File: src/rtl/alu_src_ctrl_fsm.sv
// Multicycle control FSM: steps add/sub/and/or/slt/addi/lw/sw/beq/j through fetch..writeback.
// Define ALU_SRC_CTRL_BNE_EN to add bne (opcode 0x05) through a BRANCH_NE state.
module alu_src_ctrl_fsm #(
    parameter int unsigned MEM_WAIT = 2  // extra memory wait cycles, 0..15
) (
    input  logic       clk,
    input  logic       reset,
    input  logic [5:0] opcode,
    input  logic [5:0] funct,
    input  logic       alu_zero,
    output logic       pc_write,
    output logic       iord,
    output logic       mem_wr,
    output logic       ir_write,
    output logic       reg_write,
    output logic       reg_dst,
    output logic       mem_to_reg,
    output logic       alu_src_a,
    output logic [1:0] alu_src_b,
    output logic [2:0] alu_op,
    output logic       alu_out_write,
    output logic [1:0] pc_source,
    output logic       halt,
    output logic [3:0] state_out
);

    localparam logic [5:0] OP_RTYPE = 6'h00;
    localparam logic [5:0] OP_ADDI  = 6'h08;
    localparam logic [5:0] OP_LW    = 6'h23;
    localparam logic [5:0] OP_SW    = 6'h2B;
    localparam logic [5:0] OP_BEQ   = 6'h04;
    localparam logic [5:0] OP_J     = 6'h02;
`ifdef ALU_SRC_CTRL_BNE_EN
    localparam logic [5:0] OP_BNE   = 6'h05;
`endif

    localparam logic [5:0] FN_ADD = 6'h20;
    localparam logic [5:0] FN_SUB = 6'h22;
    localparam logic [5:0] FN_AND = 6'h24;
    localparam logic [5:0] FN_OR  = 6'h25;
    localparam logic [5:0] FN_SLT = 6'h2A;

    localparam logic [2:0] ALU_NONE = 3'b000;
    localparam logic [2:0] ALU_ADD  = 3'b001;
    localparam logic [2:0] ALU_SUB  = 3'b010;
    localparam logic [2:0] ALU_AND  = 3'b011;
    localparam logic [2:0] ALU_OR   = 3'b100;
    localparam logic [2:0] ALU_SLT  = 3'b111;

    localparam logic [3:0] WAIT_LOAD = 4'(MEM_WAIT);

    // The low nibble is the debug code on state_out. ADDR shares EXEC_I's code (identical
    // outputs, told apart by the stable opcode) and BRANCH_NE shares BRANCH's, so 18 states fit.
    typedef enum logic [4:0] {
        S_RST         = 5'h00,
        S_FETCH       = 5'h01,
        S_FETCH_WAIT  = 5'h02,
        S_FETCH_LATCH = 5'h03,
        S_DECODE      = 5'h04,
        S_EXEC_R      = 5'h05,
        S_WB_R        = 5'h06,
        S_EXEC_I      = 5'h07,
        S_WB_I        = 5'h08,
        S_MEM_RD      = 5'h09,
        S_MEM_WAIT    = 5'h0A,
        S_WB_M        = 5'h0B,
        S_MEM_WR      = 5'h0C,
        S_BRANCH      = 5'h0D,
        S_JUMP        = 5'h0E,
        S_HALT        = 5'h0F,
        S_ADDR        = 5'h17,
        S_BRANCH_NE   = 5'h1D
    } state_e;

    typedef struct packed {
        logic       pc_write;
        logic       iord;
        logic       mem_wr;
        logic       ir_write;
        logic       reg_write;
        logic       reg_dst;
        logic       mem_to_reg;
        logic       alu_src_a;
        logic [1:0] alu_src_b;
        logic [2:0] alu_op;
        logic       alu_out_write;
        logic [1:0] pc_source;
        logic       halt;
    } ctrl_t;

    localparam ctrl_t CTRL_IDLE = '{alu_src_b: 2'b01, default: '0};

    state_e     state_q, state_d;
    logic [3:0] cnt_q, cnt_d;
    ctrl_t      ctrl_q;

    function automatic logic [2:0] r_alu_op(input logic [5:0] f);
        case (f)
            FN_ADD:  return ALU_ADD;
            FN_SUB:  return ALU_SUB;
            FN_AND:  return ALU_AND;
            FN_OR:   return ALU_OR;
            FN_SLT:  return ALU_SLT;
            default: return ALU_NONE;
        endcase
    endfunction

    // Moore output decode for a state; the branch pc_write is added combinationally below.
    function automatic ctrl_t ctrl_of(input state_e s, input logic [5:0] f);
        ctrl_t c;
        c = CTRL_IDLE;
        case (s)
            S_FETCH_LATCH: begin
                c.ir_write  = 1'b1;
                c.alu_src_a = 1'b0;
                c.alu_src_b = 2'b01;
                c.alu_op    = ALU_ADD;
                c.pc_source = 2'b00;
                c.pc_write  = 1'b1;
            end
            S_DECODE: begin
                c.alu_src_b     = 2'b11;
                c.alu_op        = ALU_ADD;
                c.alu_out_write = 1'b1;
            end
            S_EXEC_R: begin
                c.alu_src_a     = 1'b1;
                c.alu_src_b     = 2'b10;
                c.alu_op        = r_alu_op(f);
                c.alu_out_write = 1'b1;
            end
            S_WB_R: begin
                c.reg_write = 1'b1;
                c.reg_dst   = 1'b1;
            end
            S_EXEC_I, S_ADDR: begin
                c.alu_src_a     = 1'b1;
                c.alu_src_b     = 2'b00;
                c.alu_op        = ALU_ADD;
                c.alu_out_write = 1'b1;
            end
            S_WB_I:                c.reg_write = 1'b1;
            S_MEM_RD, S_MEM_WAIT:  c.iord = 1'b1;
            S_WB_M: begin
                c.reg_write  = 1'b1;
                c.mem_to_reg = 1'b1;
            end
            S_MEM_WR: begin
                c.iord   = 1'b1;
                c.mem_wr = 1'b1;
            end
            S_BRANCH, S_BRANCH_NE: begin
                c.alu_src_a = 1'b1;
                c.alu_src_b = 2'b10;
                c.alu_op    = ALU_SUB;
                c.pc_source = 2'b01;
            end
            S_JUMP: begin
                c.pc_source = 2'b10;
                c.pc_write  = 1'b1;
            end
            S_HALT:  c.halt = 1'b1;
            default: c = CTRL_IDLE;
        endcase
        return c;
    endfunction

    always_comb begin
        // NOTE: defaults first so every path assigns state_d/cnt_d and no latch is inferred.
        state_d = state_q;
        cnt_d   = cnt_q;
        case (state_q)
            S_RST:         state_d = S_FETCH;
            S_FETCH:       state_d = S_FETCH_WAIT;
            S_FETCH_WAIT: begin
                if (cnt_q == 4'd0) state_d = S_FETCH_LATCH;
                else               cnt_d   = cnt_q - 4'd1;
            end
            S_FETCH_LATCH: state_d = S_DECODE;
            S_DECODE: begin
                case (opcode)
                    OP_RTYPE:      state_d = S_EXEC_R;
                    OP_ADDI:       state_d = S_EXEC_I;
                    OP_LW, OP_SW:  state_d = S_ADDR;
                    OP_BEQ:        state_d = S_BRANCH;
                    OP_J:          state_d = S_JUMP;
`ifdef ALU_SRC_CTRL_BNE_EN
                    OP_BNE:        state_d = S_BRANCH_NE;
`endif
                    default:       state_d = S_HALT;
                endcase
            end
            S_EXEC_R:      state_d = (r_alu_op(funct) == ALU_NONE) ? S_HALT : S_WB_R;
            S_EXEC_I:      state_d = S_WB_I;
            S_ADDR: begin
                if (opcode == OP_LW)      state_d = S_MEM_RD;
                else if (opcode == OP_SW) state_d = S_MEM_WR;
                else                      state_d = S_HALT;
            end
            S_MEM_RD:      state_d = S_MEM_WAIT;
            S_MEM_WAIT: begin
                if (cnt_q == 4'd0) state_d = S_WB_M;
                else               cnt_d   = cnt_q - 4'd1;
            end
            S_WB_R, S_WB_I, S_WB_M, S_MEM_WR,
            S_BRANCH, S_BRANCH_NE, S_JUMP:
                           state_d = S_FETCH;
            S_HALT:        state_d = S_HALT;
            default:       state_d = S_HALT;
        endcase
        if (state_d == S_FETCH || state_d == S_MEM_RD) cnt_d = WAIT_LOAD;
    end

    // Outputs are registered from the next state, so they are Moore in timing and the
    // asynchronous reset clears every strobe at once rather than at the next edge.
    always_ff @(posedge clk or negedge reset) begin
        // NOTE: sequential state uses non-blocking assignments only.
        if (!reset) begin
            state_q <= S_RST;
            cnt_q   <= '0;
            ctrl_q  <= CTRL_IDLE;
        end else begin
            state_q <= state_d;
            cnt_q   <= cnt_d;
            ctrl_q  <= ctrl_of(state_d, funct);
        end
    end

    always_comb begin
        pc_write = ctrl_q.pc_write;
        if (state_q == S_BRANCH) pc_write = alu_zero;
`ifdef ALU_SRC_CTRL_BNE_EN
        if (state_q == S_BRANCH_NE) pc_write = ~alu_zero;
`endif
    end

    assign iord          = ctrl_q.iord;
    assign mem_wr        = ctrl_q.mem_wr;
    assign ir_write      = ctrl_q.ir_write;
    assign reg_write     = ctrl_q.reg_write;
    assign reg_dst       = ctrl_q.reg_dst;
    assign mem_to_reg    = ctrl_q.mem_to_reg;
    assign alu_src_a     = ctrl_q.alu_src_a;
    assign alu_src_b     = ctrl_q.alu_src_b;
    assign alu_op        = ctrl_q.alu_op;
    assign alu_out_write = ctrl_q.alu_out_write;
    assign pc_source     = ctrl_q.pc_source;
    assign halt          = ctrl_q.halt;
    assign state_out     = state_q[3:0];

endmodule

File: config.mk
export PLATFORM = asap7
export DESIGN_NAME = alu_src_ctrl_fsm
export DESIGN_NICKNAME = d
export VERILOG_FILES = /design/src/rtl/alu_src_ctrl_fsm.sv
export SDC_FILE = /design/constraint.sdc
export NUM_CORES = 1
export LEC_CHECK = 0
export BUFFER_PORTS_ARGS = -buffer_cell BUFx2_ASAP7_75t_R
export CAP_MARGIN = 20
export CORE_ASPECT_RATIO = 0.75
export CORE_MARGIN = 1
export CORE_UTILIZATION = 30
export CORNER = WC
export DETAILED_ROUTE_END_ITERATION = 8
export SLEW_MARGIN = 25
export SYNTH_ARGS = -nofsm -noshare
export SYNTH_HDL_FRONTEND = slang
export SYNTH_SLANG_ARGS = --single-unit
File: constraint.sdc
# times in ps, capacitances in fF
create_clock -name clk -period 620 [get_ports clk]
set_clock_uncertainty 5 [all_clocks]
set_input_delay 93 -clock clk [delete_from_list [all_inputs] [get_ports clk]]
set_output_delay 93 -clock clk [all_outputs]
set_load 3 [all_outputs]
==> metrics.txt, run 1 <==
run status completed; maxcap violations 0; vias per cell 6.00; reg-to-reg startpoint state_q[0]; WL final 450 um; Max clock buf depth 2; max FFs per register 5; Mapped Cells 187; most flop-heavy register state_q; flop-to-flop setup slack 67 ps; post-DP HPWL 363 um; post-synthesis compound-gate area fraction 16.1%; clk slew on worst S/H paths 71 ps; critical path endpoint category flop; overall routing resource usage 4.52%; Setup crit start state_q[0]; DRC viols 0; Tot Pwr 0.205 mW; CP Launch Type flop; share of layout cells above drive strength 1 37.7%; Final Hold Fails 0; root buffer cell BUFx2; placed cell count 285; DR iter-0 viols 64; Max Clock Freq 1810 MHz; worst r2r dst alu_src_b[0]; final layout net count 247; register area share after synthesis 39.2%; router iterations before antenna repair 4; RD Place Congestion 0.506; die span in y 9.93 um; RSZ-0062 raised after global routing false; P_leak 281 nW; first-pass GRT wire length 735 um; post-synth cell types 41; vias in the first global route 1,529; share of the synthesized area in the top cell type 39.2%; io pins 36; top_reg_cell synth DFFASRHQNx1; worst IR drop on VDD 2.37 mV; Routed M2 length 196 um; row count 29; Worst EP required 669 ps; most common cell after layout, fill and taps aside BUFx2; period utilization 89.2%; # hold bufs at CTS 0; Pins Over Slew Limit 0; R2R depth 7; Worst Path Max Fanout 10; setup TNS 0 ps; largest area contributor in the netlist DFFASRHQNx1; post-CTS setup buffers 0; # resized after CTS 0; Slew headroom 43.7%; Adder-Cell Fraction of Synth Area 0%; die area 125 um^2; Layout area overhead 13.3%; final setup fails 0; most frequent cells in the layout BUFx2 (40), INVx1 (27), DFFASRHQNx1 (26), TIEHIx1 (26), AND2x2 (14); routed len/inst 1.56 um; Worst Path Arrival 602 ps; grt ovf 0; kind of critical path reg2reg; yosys warns 1; Synth area leaders DFFASRHQNx1 (39%), AND2x2 (4.9%), INVx1 (4.7%); Initial Util 30.5%; Non-Filler Instances 289; pwr dens 7210 nW/um^2; worst-skew pair later-pin latency 78 ps; M3 wire length 191 um; largest net degree at the start of global routing 27; H-tree Lvls 1; Final ANT Viol Nets 0; WL M4 49 um; overall die width 12.6 um; Num Clock Sinks 26; Core ar. 82.4 um^2; TritonCTS clock tree done; Seq cells post-synth 26; largest family of logic cells by synthesized area simple AND/OR/NAND/NOR gates; Async SR Flop Fraction 100%; Ant. Diodes 0; Post-Syn Area per Cell 0.134 um^2; via count 1,733; utilization after layout 34.5%; PortBufs 35; min-delay worst type in2async; TritonCTS Buffers 3; Mapped Area 25.1 um^2; simple-gate share of the synthesized area 26.2%; XOR/XNOR Fraction of Synth Area 1.92%; Worst-Margin Slew 180 ps; Final min period 553 ps
==> cells in the mapped netlist, types with 2 or more instances <==
library cell  count
NAND2x1           6
BUFx8             3
AO21x1            9
AO222x2           2
OR2x2             2
INVx2             5
AOI21x1           3
XOR2x2            2
OR3x1             5
OAI21x1           2
AND4x1            4
AND3x1           11
BUFx6f            4
DFFASRHQNx1      26
NOR3x1            3
INVx1            27
AND5x1            4
AND4x2            3
AND2x2           14
BUFx2            13
OA211x2           4
OA21x2            7
NOR2x1           10
==> power by group <==
group / internal (mW) / total [mW] / switching, mW
logic: 0.0608 / 0.133 / 0.0718
registers: 0.0440 / 0.0558 / 0.0117
clock network: 0.00453 / 0.0165 / 0.0120
total: 0.109 / 0.205 / 0.0955
==> through the flow <==
stage	hold WS [ps]	instance area, um^2	worst slack (ps)
floorplan	45.2	26.2	103
global placement	88.8	28.2	78.7
detailed placement	89.0	28.2	77.1
CTS	31.0	28.5	64.1
global route	29.6	28.5	55.3
finish	27.2	28.5	66.9
==> how the worst max path moves through the flow <==
stage	endpoint	slack [ps]	cells past startpoint
floorplan	alu_src_b[0]	103	10
global placement	alu_src_b[0]	79	7
detailed placement	alu_src_b[0]	77	7
CTS	alu_src_b[0]	64	7
global route	alu_src_b[0]	55	7
finish	alu_src_b[0]	67	7
==> cell families after synthesis <==
family / Yosys count
xor+xnor: 3
compound gates: 34
simple gates: 67
flops: 26
other cells: 1
buf+inv: 56
==> critical path, stage by stage (launching register included) <==
cell         delay, ps
DFFASRHQNx1        172
INVx8               25
AND5x1              43
OA31x2              47
OR5x1               91
OR2x2               63
OA211x2             70
INVx3               12
==> routing by layer <==
metal	track usage (%)	share of wire (%)	up-vias
M7	0	0	-
M6	0	0	0
M5	1.17	3.1	0
M4	2.13	11	19
M3	7.74	42	113
M2	11.2	44	930
M1	-	-	671
==> cell type report <==
type	instances	area, um^2
clock inverter	1	0.0729
multi-input combinational	104	11.1
tie	26	1.14
inverter	34	1.69
timing repair buffer	37	2.70
clock buffer	3	0.219
sequential	26	9.86
fill	418	54.0
tap	58	1.69
Note: power is estimated with default switching activity, not from simulation.
==> run 2, diff against run 1 <==
--- a/config.mk
+++ b/config.mk
@@ -9,9 +9,11 @@
 export CAP_MARGIN = 20
 export CORE_ASPECT_RATIO = 0.75
 export CORE_MARGIN = 1
-export CORE_UTILIZATION = 30
+export CORE_UTILIZATION = 50
 export CORNER = WC
 export DETAILED_ROUTE_END_ITERATION = 8
+export PLACE_DENSITY = 0.74
+export SETUP_SLACK_MARGIN = 10.0
 export SLEW_MARGIN = 25
 export SYNTH_ARGS = -nofsm -noshare
 export SYNTH_HDL_FRONTEND = slang
==> run 2 against run 1 <==
Wire length shrank 8.0%. Worst setup slack lost 3.2 ps. Sequential power grew 2%. Combinational power is essentially flat. First-iteration DRC count shrank 64%. Fmax shrank 0.58%. Sequential share of layout area grew 0.47 points. Sequential cell count is the same. Clock-buffer cell count grew 1. Critical path depth is the same. Critical endpoint unchanged. Largest cell class unchanged.
==> metrics.txt, run 2 (same netlist as run 1, synthesis figures left out) <==
worst IR drop on VDD 2.63 mV (was 2.37 mV); min-delay worst type in2async (unchanged); critical path, cell by cell INVx2 > AND5x1 > OA31x2 > OR5x1 > OR2x2 > OA211x2 > INVx3 (was INVx8 > AND5x1 > OA31x2 > OR5x1 > OR2x2 > OA211x2 > INVx3); router iterations before antenna repair 3 (was 4); via count 1,654 (was 1,733); Non-Filler Instances 274 (was 289); combinational power share 63.0% (was 64.7%); TritonCTS Buffers 3 (unchanged); post-DP HPWL 337 um (was 363 um); CP Launch Type flop (unchanged); Layout area overhead 11.8% (was 13.3%); final setup fails 0 (unchanged); Tot Pwr 0.207 mW (was 0.205 mW); RSZ-0062 raised after global routing false (unchanged); RD Place Congestion 0.493 (was 0.506); Slew headroom 43.8% (was 43.7%); WL M4 47 um (was 49 um); grt ovf 0 (unchanged); vias in the first global route 1,511 (was 1,529); final layout net count 246 (was 247); vias per cell 6.04 (was 6.00); pwr dens 7350 nW/um^2 (was 7210 nW/um^2); Largest stage delay, worst path 157 ps (was 172 ps); kind of critical path reg2reg (unchanged); # resized after CTS 0 (unchanged); Max Clock Freq 1800 MHz (was 1810 MHz); Initial Util 51.9% (was 30.5%); largest net degree at the start of global routing 27 (unchanged); DRC viols 0 (unchanged); reg-to-reg startpoint state_q[2] (was state_q[0]); clk slew on worst S/H paths 66 ps (was 71 ps); Worst-Margin Slew 180 ps (about the same); most flop-heavy register state_q (unchanged); Final min period 556 ps (was 553 ps); H-tree Lvls 1 (unchanged); overall die width 10.2 um (was 12.6 um); setup TNS 0 ps (unchanged); post-route setup slack 63.7 ps (was 66.9 ps); Sequential Power Share 27.7% (was 27.2%); Num Clock Sinks 26 (unchanged); maxcap violations 0 (unchanged); placed cell count 270 (was 285); Worst Path Max Fanout 11 (was 10); Worst Path Arrival 603 ps (was 602 ps); Filler cells 297 (was 418); first-pass GRT wire length 687 um (was 735 um); Pins Over Slew Limit 0 (unchanged); switching share of power 45.3% (was 46.6%); Final Hold Fails 0 (unchanged); max FFs per register 5 (unchanged); Final ANT Viol Nets 0 (unchanged); die span in y 8.14 um (was 9.93 um); WL final 414 um (was 450 um); Routed M2 length 166 um (was 196 um); critical path endpoint category flop (unchanged); most frequent cells in the layout BUFx2 (39), INVx1 (27), DFFASRHQNx1 (26), TIEHIx1 (26), AND2x2 (14) (was BUFx2 (40), INVx1 (27), DFFASRHQNx1 (26), TIEHIx1 (26), AND2x2 (14)); most common cell after layout, fill and taps aside BUFx2 (unchanged); Int Pwr 0.113 mW (was 0.109 mW); # hold bufs at CTS 0 (unchanged); overall routing resource usage 6.35% (was 4.52%); Core ar. 48.4 um^2 (was 82.4 um^2); DR iter-0 viols 23 (was 64); CP top delay family simple AND/OR/NAND/NOR gates (unchanged); TritonCTS clock tree done (unchanged); Psw 0.0936 mW (was 0.0955 mW); Worst EP required 666 ps (was 669 ps); P_leak 282 nW (was 281 nW); routed len/inst 1.51 um (was 1.56 um); io pins 36 (unchanged); Max clock buf depth 2 (unchanged); root buffer cell BUFx2 (unchanged); worst path bufs/invs 2 (unchanged); Slowest-stage cell, CP DFFASRHQNx1 (unchanged); run status completed (unchanged); Worst Hold Slack 28.4 ps (was 27.2 ps); period utilization 89.7% (was 89.2%); share of layout cells above drive strength 1 37.4% (was 37.7%); Clk pwr share 9.4% (was 8.1%); post-CTS setup buffers 0 (unchanged); row count 22 (was 29); Setup crit start state_q[2] (was state_q[0]); M3 wire length 188 um (was 191 um); pre-CTS setup slack 75.6 ps (was 77.1 ps); worst-skew pair later-pin latency 74 ps (was 78 ps); die area 82.9 um^2 (was 125 um^2); Ant. Diodes 0 (unchanged); PortBufs 35 (unchanged)
## run 2: cell count changes in the layout (fill, tap and decap cells not counted), sizes merged
cell  change
INV       -1
## run 2: worst paths after layout
path / depth (start not counted) / end / slack (ps)
worst max-delay path: 7 / alu_src_b[0] / 64
max in group asynchronous: 1 / alu_src_b[0] / 494
min in group clk: 2 / alu_op[2] / 36
worst min register to register: 1 / cnt_q[3] / 92
worst min-delay path: 1 / pc_source[0] / 28
worst max register to register: 7 / alu_src_b[0] / 64
## run 2: final cells by class
cell class	instances	area, um^2	area share, %
Tap cell	44	1.28	4.57
Sequential cell	26	9.86	35.1
Clock buffer	4	0.394	1.40
Timing Repair Buffer	36	2.62	9.35
Tie cell	26	1.14	4.05
Multi-Input combinational cell	104	11.1	39.5
Inverter	34	1.69	6.02
## run 2: power groups by stage
stage	clock (mW)	combinational (mW)	sequential, mW
after floorplan	0	0.140	0.0499
after global placement	0	0.129	0.0578
after detailed placement	0	0.130	0.0578
after CTS	0.0195	0.130	0.0568
after global routing	0.0205	0.137	0.0578
final	0.0193	0.130	0.0571
## run 2: metal layers
layer  track usage, %  vias to the layer above  share of wire [%]
M6                  0                        0                  0
M4               2.66                       14                 11
M1                  -                      669                  -
M5               1.60                        0                2.4
M3               11.5                       79                 45
M2               15.5                      892                 40
M7                  0                        -                  0
## run 2: through the flow
stage / cell area, um^2 / utilization, %
floorplan: 26.2 / -
global placement: 27.7 / 57.2
detailed placement: 27.7 / 57.2
CTS: 28.1 / 58.0
global route: 28.1 / 58.0
finish: 28.1 / 58.0
==> run 3, diff against run 2 <==
--- a/config.mk
+++ b/config.mk
@@ -7,12 +7,14 @@
 export LEC_CHECK = 0
 export BUFFER_PORTS_ARGS = -buffer_cell BUFx2_ASAP7_75t_R
 export CAP_MARGIN = 20
+export CELL_PAD_IN_SITES_DETAIL_PLACEMENT = 0
+export CELL_PAD_IN_SITES_GLOBAL_PLACEMENT = 2
 export CORE_ASPECT_RATIO = 0.75
 export CORE_MARGIN = 1
-export CORE_UTILIZATION = 50
+export CORE_UTILIZATION = 36
 export CORNER = WC
 export DETAILED_ROUTE_END_ITERATION = 8
-export PLACE_DENSITY = 0.74
+export PLACE_DENSITY_LB_ADDON = 0.1
 export SETUP_SLACK_MARGIN = 10.0
 export SLEW_MARGIN = 25
 export SYNTH_ARGS = -nofsm -noshare
==> run 3 against run 2 <==
Worst hold slack worse by 1.2 ps. Sequential cell count unchanged. Wire length up 14%. Worst setup slack lost 14 ps. Cell area up 0.47%. Utilization decreased by 16 points. Clock power shrank 13%. Combinational power barely moved. Fmax down 2.5%. First-iteration DRC count grew 130%. Sequential share of layout area fell by 0.16 points. Final cell count is 2.9% higher. Critical path type unchanged. Critical endpoint is now cnt_q[2]. Largest power group unchanged.
==> metrics.txt, run 3 (same netlist as run 1, synthesis figures left out) <==
setup TNS 0 ps (unchanged); DR iter-0 viols 52 (was 23); Final Hold Fails 0 (unchanged); die span in y 9.23 um (was 8.14 um); final layout net count 246 (unchanged); TritonCTS Buffers 3 (unchanged); WL M4 50 um (was 47 um); Worst Path Max Fanout 11 (unchanged); clk slew on worst S/H paths 74 ps (was 66 ps); worst-skew pair later-pin latency 76 ps (was 74 ps); Slew headroom 40.1% (was 43.8%); io pins 36 (unchanged); Routed M2 length 194 um (was 166 um); root buffer cell BUFx2 (unchanged); first-pass GRT wire length 764 um (was 687 um); WL final 471 um (was 414 um); critical path endpoint category flop (unchanged); Num Clock Sinks 26 (unchanged); vias in the first global route 1,584 (was 1,511); H-tree Lvls 1 (unchanged); vias per cell 6.08 (was 6.04); PortBufs 35 (unchanged); RSZ-0062 raised after global routing false (unchanged); combinational power share 64.1% (was 63.0%); Worst EP required 667 ps (was 666 ps); largest net degree at the start of global routing 27 (unchanged); Max Clock Freq 1750 MHz (was 1800 MHz); max FFs per register 5 (unchanged); P_leak 280 nW (was 282 nW); CP Launch Type flop (unchanged); grt ovf 0 (unchanged); routed len/inst 1.67 um (was 1.51 um); maxcap violations 0 (unchanged); Layout area overhead 12.3% (was 11.8%); Int Pwr 0.109 mW (was 0.113 mW); Core ar. 67.5 um^2 (was 48.4 um^2); Final min period 571 ps (was 556 ps); switching share of power 46.7% (was 45.3%); DRC viols 0 (unchanged); utilization after layout 41.8% (was 58.0%); row count 26 (was 22); via count 1,714 (was 1,654); M3 wire length 211 um (was 188 um); pwr dens 7270 nW/um^2 (was 7350 nW/um^2); RD Place Congestion 0.535 (was 0.493); # hold bufs at CTS 0 (unchanged); Psw 0.0959 mW (was 0.0936 mW); overall die width 11.6 um (was 10.2 um); Clk pwr share 8.2% (was 9.4%); post-CTS setup buffers 0 (unchanged); die area 108 um^2 (was 82.9 um^2); Worst Hold Slack 27.1 ps (was 28.4 ps); Sequential Power Share 27.8% (was 27.7%); period utilization 92.0% (was 89.7%); router iterations before antenna repair 4 (was 3); most frequent cells in the layout BUFx2 (39), INVx1 (27), DFFASRHQNx1 (26), TIEHIx1 (26), AND2x2 (14) (unchanged); overall routing resource usage 5.45% (was 6.35%); run status completed (unchanged); min-delay worst type in2async (unchanged); Ant. Diodes 0 (unchanged); # resized after CTS 0 (unchanged); Filler cells 376 (was 297); Initial Util 37.2% (was 51.9%); Worst-Margin Slew 192 ps (was 180 ps); post-DP HPWL 369 um (was 337 um); most common cell after layout, fill and taps aside BUFx2 (unchanged); TritonCTS clock tree done (unchanged); Final ANT Viol Nets 0 (unchanged); Worst Path Arrival 617 ps (was 603 ps); most flop-heavy register state_q (unchanged); kind of critical path reg2reg (unchanged); share of layout cells above drive strength 1 37.4% (unchanged); final setup fails 0 (unchanged); Pins Over Slew Limit 0 (unchanged); Max clock buf depth 2 (unchanged); worst IR drop on VDD 1.64 mV (was 2.63 mV); Tot Pwr 0.205 mW (was 0.207 mW)
-- run 3: cell count changes in the layout (fill, tap and decap cells not counted) --
cell   delta
INVx3     +1
BUFx8     -1
-- run 3: metrics by stage --
step / instance area [um^2] / setup WS [ps] / cells
after floorplan: 26.2 / 103 / 212
after global placement: 27.9 / 59.2 / 278
after detailed placement: 27.9 / 61.9 / 278
after CTS: 28.2 / 49.3 / 282
after global routing: 28.2 / 34.6 / 282
final: 28.2 / 49.4 / 282
-- run 3: layer usage --
layer  vias up  GRT usage (%)  part of all wire, %
M1         669              -                    -
M2         933           13.2                   41
M3          94           9.70                   45
M4          18           2.32                   11
M5           0           1.51                  3.2
M6           0              0                    0
M7           -              0                    0
-- run 3: power by group through the flow --
stage	Clock (mW)	Combinational [mW]	Sequential, mW
3_3_place_gp	0	0.132	0.0578
4_1_cts	0.0175	0.132	0.0568
6_report	0.0167	0.131	0.0570
3_5_place_dp	0	0.132	0.0579
5_1_grt	0.0181	0.139	0.0578
2_1_floorplan	0	0.140	0.0499
-- run 3: layout make-up --
cell class | instances | area [um^2] | share of cell area, %
sequential | 26 | 9.86 | 34.9
clock buffer | 3 | 0.219 | 0.775
tap | 52 | 1.52 | 5.37
timing repair buffer | 36 | 2.62 | 9.30
inverter | 34 | 1.69 | 5.99
tie | 26 | 1.14 | 4.03
clock inverter | 1 | 0.0729 | 0.258
multi-input combinational | 104 | 11.1 | 39.3
-- run 3: path summary, 6_finish.rpt --
check / start / to / slack [ps] / depth (start not counted)
max reg2reg: state_q[2] / cnt_q[2] / 49 / 7
max: state_q[2] / cnt_q[2] / 49 / 7
max in group asynchronous: reset / alu_src_b[0] / 486 / 1
min in group clk: funct[5] / alu_op[2] / 30 / 2
min: reset / state_q[0] / 27 / 1
min reg2reg: cnt_q[3] / cnt_q[3] / 85 / 1
-- run 3: critical path, stage by stage (launching register included) --
cell	delay (ps)
DFFASRHQNx1	163
INVx2	47
AND5x1	48
OA31x2	48
OR5x1	90
OA21x2	62
NAND2x1	40
OA21x2	39
